## src/rtl/write_back_arbiter_if.sv

```systemverilog
// Write-back port bundle: ALU result stream, load-return stream, flush,
// and the register-file write port with its status outputs.
interface write_back_arbiter_if #(
    parameter int DATA_WIDTH = 32,
    parameter int ADDR_WIDTH = 5
);
    logic                  aluValid;
    logic [ADDR_WIDTH-1:0] aluDest;
    logic [DATA_WIDTH-1:0] aluResult;
    logic                  aluReady;
    logic                  loadValid;
    logic [ADDR_WIDTH-1:0] loadDest;
    logic [DATA_WIDTH-1:0] readData;
    logic                  flush;
    logic                  regWrite;
    logic [ADDR_WIDTH-1:0] writeReg;
    logic [DATA_WIDTH-1:0] writeData;
    logic                  memToReg;
    logic [3:0]            pending;
    logic [15:0]           conflictCount;

    modport master (
        output aluValid, aluDest, aluResult, loadValid, loadDest, readData, flush,
        input  aluReady, regWrite, writeReg, writeData, memToReg, pending, conflictCount
    );

    modport slave (
        input  aluValid, aluDest, aluResult, loadValid, loadDest, readData, flush,
        output aluReady, regWrite, writeReg, writeData, memToReg, pending, conflictCount
    );
endinterface

```

## src/rtl/write_back_arbiter.sv

```systemverilog
// Single register-file write port shared by load returns (always win) and
// ALU results (buffered in order when they lose a cycle).
module write_back_arbiter #(
    parameter int DATA_WIDTH = 32,
    parameter int ADDR_WIDTH = 5,
    parameter int DEPTH      = 2
) (
    input  logic                clk,
    input  logic                rstN,
    write_back_arbiter_if.slave wb
);
    localparam int         PTR_W     = $clog2(DEPTH);
    localparam logic [3:0] DEPTH_CNT = 4'(DEPTH);

    localparam logic [1:0] GNT_IDLE = 2'd0;
    localparam logic [1:0] GNT_LOAD = 2'd1;
    localparam logic [1:0] GNT_BUF  = 2'd2;
    localparam logic [1:0] GNT_ALU  = 2'd3;

    function automatic logic [15:0] sat_inc16(input logic [15:0] v);
        return (v == 16'hFFFF) ? v : v + 16'd1;
    endfunction

    logic [DATA_WIDTH-1:0] fifo_data [DEPTH];
    logic [ADDR_WIDTH-1:0] fifo_dest [DEPTH];
    logic [PTR_W-1:0]      head;
    logic [PTR_W-1:0]      tail;
    logic [3:0]            count;
    logic [3:0]            count_next;
    logic [15:0]           conflict_cnt;
    logic                  ready;

    logic                  accept_p0;
    logic                  enq_p0;
    logic                  deq_p0;
    logic                  conflict_p0;
    logic [1:0]            grant_p0;
    logic [ADDR_WIDTH-1:0] sel_dest_p0;
    logic [DATA_WIDTH-1:0] sel_data_p0;

    logic                  vld_p1;
    logic                  mem_sel_p1;
    logic [ADDR_WIDTH-1:0] dest_p1;
    logic [DATA_WIDTH-1:0] data_p1;

    // Ready depends only on registered occupancy, never on this cycle's valids.
    assign ready     = (count < DEPTH_CNT);
    assign accept_p0 = wb.aluValid && ready;

    // Stage p0: grant selection and buffer bookkeeping
    always_comb begin
        grant_p0    = GNT_IDLE;
        sel_dest_p0 = wb.aluDest;
        sel_data_p0 = wb.aluResult;
        if (wb.loadValid) begin
            grant_p0 = GNT_LOAD;
        end else if (wb.flush) begin
            grant_p0 = GNT_IDLE;
        end else if (count != 4'd0) begin
            grant_p0 = GNT_BUF;
        end else if (accept_p0) begin
            grant_p0 = GNT_ALU;
        end

        case (grant_p0)
            GNT_LOAD: begin
                sel_dest_p0 = wb.loadDest;
                sel_data_p0 = wb.readData;
            end
            GNT_BUF: begin
                sel_dest_p0 = fifo_dest[head];
                sel_data_p0 = fifo_data[head];
            end
            default: ;
        endcase

        enq_p0      = accept_p0 && !wb.flush && (wb.loadValid || (count != 4'd0));
        deq_p0      = (grant_p0 == GNT_BUF);
        conflict_p0 = wb.loadValid && accept_p0 && !wb.flush;
        count_next  = count + {3'b000, enq_p0} - {3'b000, deq_p0};
    end

    always_ff @(posedge clk) begin
        if (enq_p0) begin
            fifo_dest[tail] <= wb.aluDest;
            fifo_data[tail] <= wb.aluResult;
        end
    end

    // Stage p1: registered write port
    always_ff @(posedge clk or negedge rstN) begin
        if (!rstN) begin
            count        <= 4'd0;
            head         <= '0;
            tail         <= '0;
            conflict_cnt <= 16'd0;
            vld_p1       <= 1'b0;
            mem_sel_p1   <= 1'b0;
            dest_p1      <= '0;
            data_p1      <= '0;
        end else begin
            if (wb.flush) begin
                count <= 4'd0;
                head  <= '0;
                tail  <= '0;
            end else begin
                count <= count_next;
                if (enq_p0) tail <= tail + PTR_W'(1);
                if (deq_p0) head <= head + PTR_W'(1);
            end

            if (conflict_p0) conflict_cnt <= sat_inc16(conflict_cnt);

            if (grant_p0 == GNT_IDLE) begin
                vld_p1     <= 1'b0;
                mem_sel_p1 <= 1'b0;
            end else begin
                // Register 0 still consumes the slot but must not be written.
                vld_p1     <= (sel_dest_p0 != '0);
                mem_sel_p1 <= (grant_p0 == GNT_LOAD);
                dest_p1    <= sel_dest_p0;
                data_p1    <= sel_data_p0;
            end
        end
    end

    assign wb.aluReady      = ready;
    assign wb.regWrite      = vld_p1;
    assign wb.memToReg      = mem_sel_p1;
    assign wb.writeReg      = dest_p1;
    assign wb.writeData     = data_p1;
    assign wb.pending       = count;
    assign wb.conflictCount = conflict_cnt;
endmodule

```

## src/flat_wrapper.sv

```systemverilog
// flat-port wrapper written by rule: the top's interface ports become plain ports
module write_back_arbiter_flat 
#(
    parameter int DATA_WIDTH = 32,
    parameter int ADDR_WIDTH = 5,
    parameter int DEPTH      = 2
)
  (clk, rstN, wb_aluValid, wb_aluDest, wb_aluResult, wb_loadValid, wb_loadDest, wb_readData, wb_flush, wb_aluReady, wb_regWrite, wb_writeReg, wb_writeData, wb_memToReg, wb_pending, wb_conflictCount);
  write_back_arbiter_if #(.DATA_WIDTH(DATA_WIDTH), .ADDR_WIDTH(ADDR_WIDTH)) wb_i ();
  input  logic clk;
  input  logic rstN;
  input wire logic [$bits(wb_i.aluValid)-1:0] wb_aluValid;
  input wire logic [$bits(wb_i.aluDest)-1:0] wb_aluDest;
  input wire logic [$bits(wb_i.aluResult)-1:0] wb_aluResult;
  input wire logic [$bits(wb_i.loadValid)-1:0] wb_loadValid;
  input wire logic [$bits(wb_i.loadDest)-1:0] wb_loadDest;
  input wire logic [$bits(wb_i.readData)-1:0] wb_readData;
  input wire logic [$bits(wb_i.flush)-1:0] wb_flush;
  output wire logic [$bits(wb_i.aluReady)-1:0] wb_aluReady;
  output wire logic [$bits(wb_i.regWrite)-1:0] wb_regWrite;
  output wire logic [$bits(wb_i.writeReg)-1:0] wb_writeReg;
  output wire logic [$bits(wb_i.writeData)-1:0] wb_writeData;
  output wire logic [$bits(wb_i.memToReg)-1:0] wb_memToReg;
  output wire logic [$bits(wb_i.pending)-1:0] wb_pending;
  output wire logic [$bits(wb_i.conflictCount)-1:0] wb_conflictCount;
  assign wb_i.aluValid = wb_aluValid;
  assign wb_i.aluDest = wb_aluDest;
  assign wb_i.aluResult = wb_aluResult;
  assign wb_i.loadValid = wb_loadValid;
  assign wb_i.loadDest = wb_loadDest;
  assign wb_i.readData = wb_readData;
  assign wb_i.flush = wb_flush;
  assign wb_aluReady = wb_i.aluReady;
  assign wb_regWrite = wb_i.regWrite;
  assign wb_writeReg = wb_i.writeReg;
  assign wb_writeData = wb_i.writeData;
  assign wb_memToReg = wb_i.memToReg;
  assign wb_pending = wb_i.pending;
  assign wb_conflictCount = wb_i.conflictCount;
  write_back_arbiter #(.DATA_WIDTH(DATA_WIDTH), .ADDR_WIDTH(ADDR_WIDTH), .DEPTH(DEPTH)) u_core (.clk(clk), .rstN(rstN), .wb(wb_i));
endmodule
```

## config.mk

```make
export PLATFORM = ihp-sg13g2
export DESIGN_NAME = write_back_arbiter_flat
export DESIGN_NICKNAME = d
export VERILOG_FILES = /design/src/rtl/write_back_arbiter_if.sv /design/src/rtl/write_back_arbiter.sv /design/src/flat_wrapper.sv
export SDC_FILE = /design/constraint.sdc
export NUM_CORES = 1
export LEC_CHECK = 0
export BUFFER_PORTS_ARGS = -buffer_cell sg13g2_buf_2
export CAP_MARGIN = 20
export CORE_ASPECT_RATIO = 0.8
export CORE_UTILIZATION = 55
export DETAILED_ROUTE_END_ITERATION = 10
export PLACE_DENSITY = 0.81
export SYNTH_ARGS = -nofsm -noshare
export SYNTH_HDL_FRONTEND = slang
export SYNTH_SLANG_ARGS = --single-unit
```

## constraint.sdc

```tcl
create_clock -name clk -period 1.5 [get_ports clk]
set_input_delay 0.3 -clock clk [delete_from_list [all_inputs] [get_ports clk]]
set_output_delay 0.3 -clock clk [all_outputs]
set_load 0.005 [all_outputs]
```

==> metrics.md <==
| Metric | Value |
|---|---|
| Share of the synthesized area in the top cell type | 55.6% |
| Signal arrival time at the worst endpoint | about 1.7 ns |
| Top-count cell post-synth | mux2_1 |
| Synth area leaders | dfrbpq_1 (56%), mux2_1 (23%), a21oi_1 (3.3%), nor2b_1 (3.0%), o21ai_1 (2.6%) |
| Grt ovf | 0 |
| Largest net degree at the start of global routing | 17 |
| CP Launch Type | register |
| P&R area growth vs syn | 30.5% |
| Max-fanout violation count | 1 |
| Die height | between 150 and 200 µm |
| H-Tree Depth | 5 |
| GP Congestion | between 0.5 and 0.6 |
| Lkg Pwr | between 400 and 500 nW |
| Initial antenna violation count | 0 |
| Slowest CP cell | nand4_1 |
| Synth Register Bits | around 140 |
| CTS Buffer Depth | 3 |
| Req. time, crit path | 1.74 ns |
| Max-cap violations | 0 |
| # nets final | 940 |
| Dpl hpwl | between 15 and 20 mm |
| CP Capture Type | register |
| Worst-path fanout max | 7 |
| First-pass DRT Iterations | 4 |
| Detailed Route Iter0 Violations | between 150 and 200 |
| Synthesized area | 0.0119 mm² |
| Clk pin slew, worst setup/hold paths | roughly 0.02 ns |
| Worst path cell trace | nor3_2, buf_1, nand4_1, nor3_2, nand4_1, xnor2_1 |
| Simple-Gate Fraction of Synth Area | between 10 and 15% |
| Hold Buf Count CTS | 0 |
| Share of layout cells above drive strength 1 | between 20% and 30% |
| Area leader, netlist | dfrbpq_1 |
| Sequential share of the synthesized area | a little under three fifths |
| Design Area, Final | 0.0155 mm² |
| Synthesis warning total | 1 |
| Most instantiated cells after synthesis | mux2_1 (149), dfrbpq_1 (135), a21oi_1 (43), nand2_1 (40), nor2b_1 (39) |
| Hold slack | ~0.060 ns |
| Synth cell types | 30 |
| Starting Density | between 50% and 60% |
| Vias | 5058 |
| Post-Syn Instances | between 500 and 600 |
| Worst Max-Slew Pin Slew | between 0.3 and 0.4 ns |
| Fill count | ~850 |
| Clk sink count | 135 |
| Antenna Violating Nets Remaining | 0 |
| Gr usage total | 9.65% |
| WS Path Type | register to register |
| PwrDens | 793 mW/mm² |
| Slew Viols, Final | 0 |
| Die ar. | ~0.033 mm² |
| Mux contribution to synthesized area | 22.7% |
| Tcrit/Tclk final | a little over nine tenths |
| Min-delay worst type | primary input to register |
| CTS Root Cell | buf_8 |
| TritonCTS clock tree | done |
| Area of the multi-input gates | 0.00491 mm² |
| XOR/XNOR Fraction of Synth Area | about 1.6% |
| # rows | 34 |
| Clock insertion delay at the later pin of the skew report | roughly 0.37 ns |
| IO Port Bufs | roughly 140 |
| WL per Instance | about 28 µm |
| Failing checks | fanout limit |
| FF+latch area | around 0.0066 mm² |
| Antenna diode count | 0 |
| Remaining DRCs | 0 |
| Vias in the first global route | roughly 5400 |
| Syn Area/Cell | 21.2 µm² |
| Status | finished with violations |
| CORE AREA | between 0.02 and 0.025 mm² |
| Metal4 wire length | about 530 µm |
| Top Ports | around 140 |
| Crit path time final | 1.44 ns |
| CTS buffer count | a little under 50 |
| Worst clock skew | between 0.01 and 0.015 ns |
| Main flop type after synthesis | dfrbpq_1 |
| Routed wire length on Metal3 | about 11 mm |
| First-pass GRT wire length | between 30 and 40 mm |
| Worst vdd ir | approximately 6500 µV |
| Delay-heaviest family, CP | simple AND/OR/NAND/NOR gates |
| Die W | roughly 200 µm |
| Wl on Metal2 | about 13 mm |
| Tap Count | 0 |
| FMAX | roughly 0.69 GHz |
| Compound-Gate Fraction of Synth Area | 6.10% |
| Cell Area, Placed | roughly 0.014 mm² |
| WP buf/inv | 1 |
| Largest family of logic cells by synthesized area | multiplexers |
| Hold Vio Cnt, Final | 0 |
| Via density | between 5 and 6 |
| Relative slew margins | 87.5% |
| Final setup vio count | 0 |
| Crit-path max cell delay | about 0.25 ns |
| Total wire length | around 24 mm |
-- final cells by class --
| type | instances | share of cell area (%) |
|---|---|---|
| timing repair buffer | 213 | 12.3 |
| clock buffer | 49 | 9.69 |
| sequential | 135 | 42.6 |
| clock inverter | 7 | 0.245 |
| inverter | 5 | 0.175 |
| tie | 74 | 3.46 |
| multi-input combinational | 383 | 31.6 |
-- report_power, final --
group / internal [W] / total (W) / switching, W
Sequential: 0.00606 / 0.00639 / 0.000337
Combinational: 0.000900 / 0.00146 / 0.000558
Clock: 0.00317 / 0.00447 / 0.00130
-- worst reg2reg max path, stage delays in order, from the launching register on --
cell and delay [ns]:
dfrbpq_1 0.24, nor3_2 0.19, buf_1 0.12, nand4_1 0.25, nor3_2 0.22, nand4_1 0.19
xnor2_1 0.12
-- worst paths after layout --
kind	from	to	slack [ns]	depth (start not counted)
max	u_core.wb.pending[1]$_DFF_PN0_	u_core.wb.conflictCount[10]$_DFFE_PN0P_	0.06	6
max reg2reg	u_core.wb.pending[1]$_DFF_PN0_	u_core.wb.conflictCount[10]$_DFFE_PN0P_	0.06	6
max in group asynchronous	rstN	u_core.wb.conflictCount[1]$_DFFE_PN0P_	0.86	3
min reg2reg	u_core.wb.conflictCount[4]$_DFFE_PN0P_	u_core.wb.conflictCount[4]$_DFFE_PN0P_	0.30	1
min in group asynchronous	rstN	u_core.wb.pending[3]$_DFF_PN0_	0.23	1
min	wb_loadValid	u_core.wb.memToReg$_DFF_PN0_	0.06	1
-- cell families after synthesis --
family,Yosys count
buffers and inverters,43
AO/OA/AOI/OAI,79
AND/OR/NAND/NOR,142
XOR/XNOR,13
other,1
flip-flops,135
multiplexers,149
-- stage by stage --
step	total power, W	utilization, %	TNS (ns)	instances	worst slack (ns)
2_1_floorplan	0.00730	-	0	635	0.205
3_3_place_gp	0.00775	66.0	0	805	0.109
3_5_place_dp	0.00786	66.0	0	805	0.0210
4_1_cts	0.0123	73.3	0	861	0.0325
5_1_grt	0.0128	73.6	-0.0142	866	-0.0106
6_report	0.0123	73.6	0	866	0.0556
-- flip-flops by register name (all words and copies together), names as in the netlist --
name	count
u_core.wb.memToReg	1
u_core.fifo_dest	10
u_core.wb.pending	4
u_core.tail	1
u_core.fifo_data	64
u_core.wb.regWrite	1
u_core.wb.writeReg	5
u_core.head	1
u_core.wb.writeData	32
u_core.wb.conflictCount	16
-- metal layers --
metal / part of all wire [%] / GRT usage [%]
Metal5: 0.20 / 0
Metal4: 2.2 / 0.105
Metal3: 44 / 15.5
Metal2: 54 / 23.8
-- cells in the final DEF, fill, tap and decap left out, drive strengths merged --
master	instances
a21o	1
nor3	10
nor2	13
xor2	2
buf	262
and3	1
tiehi	74
o21ai	34
nand3	8
inv	12
a221oi	1
dfrbpq	135
nor2b	39
and2	4
or2	1
xnor2	11
mux2	149
or4	1
nand2b	4
nand2	41
a21oi	43
nand3b	1
nand4	11
nor4	8
-- what timing repair did --
action,in CTS,in global routing
resized for setup,2,8
pin swaps,0,3
setup buffers,0,5
setup endpoints to repair,6,74
Note: power is estimated with default switching activity, not from simulation.
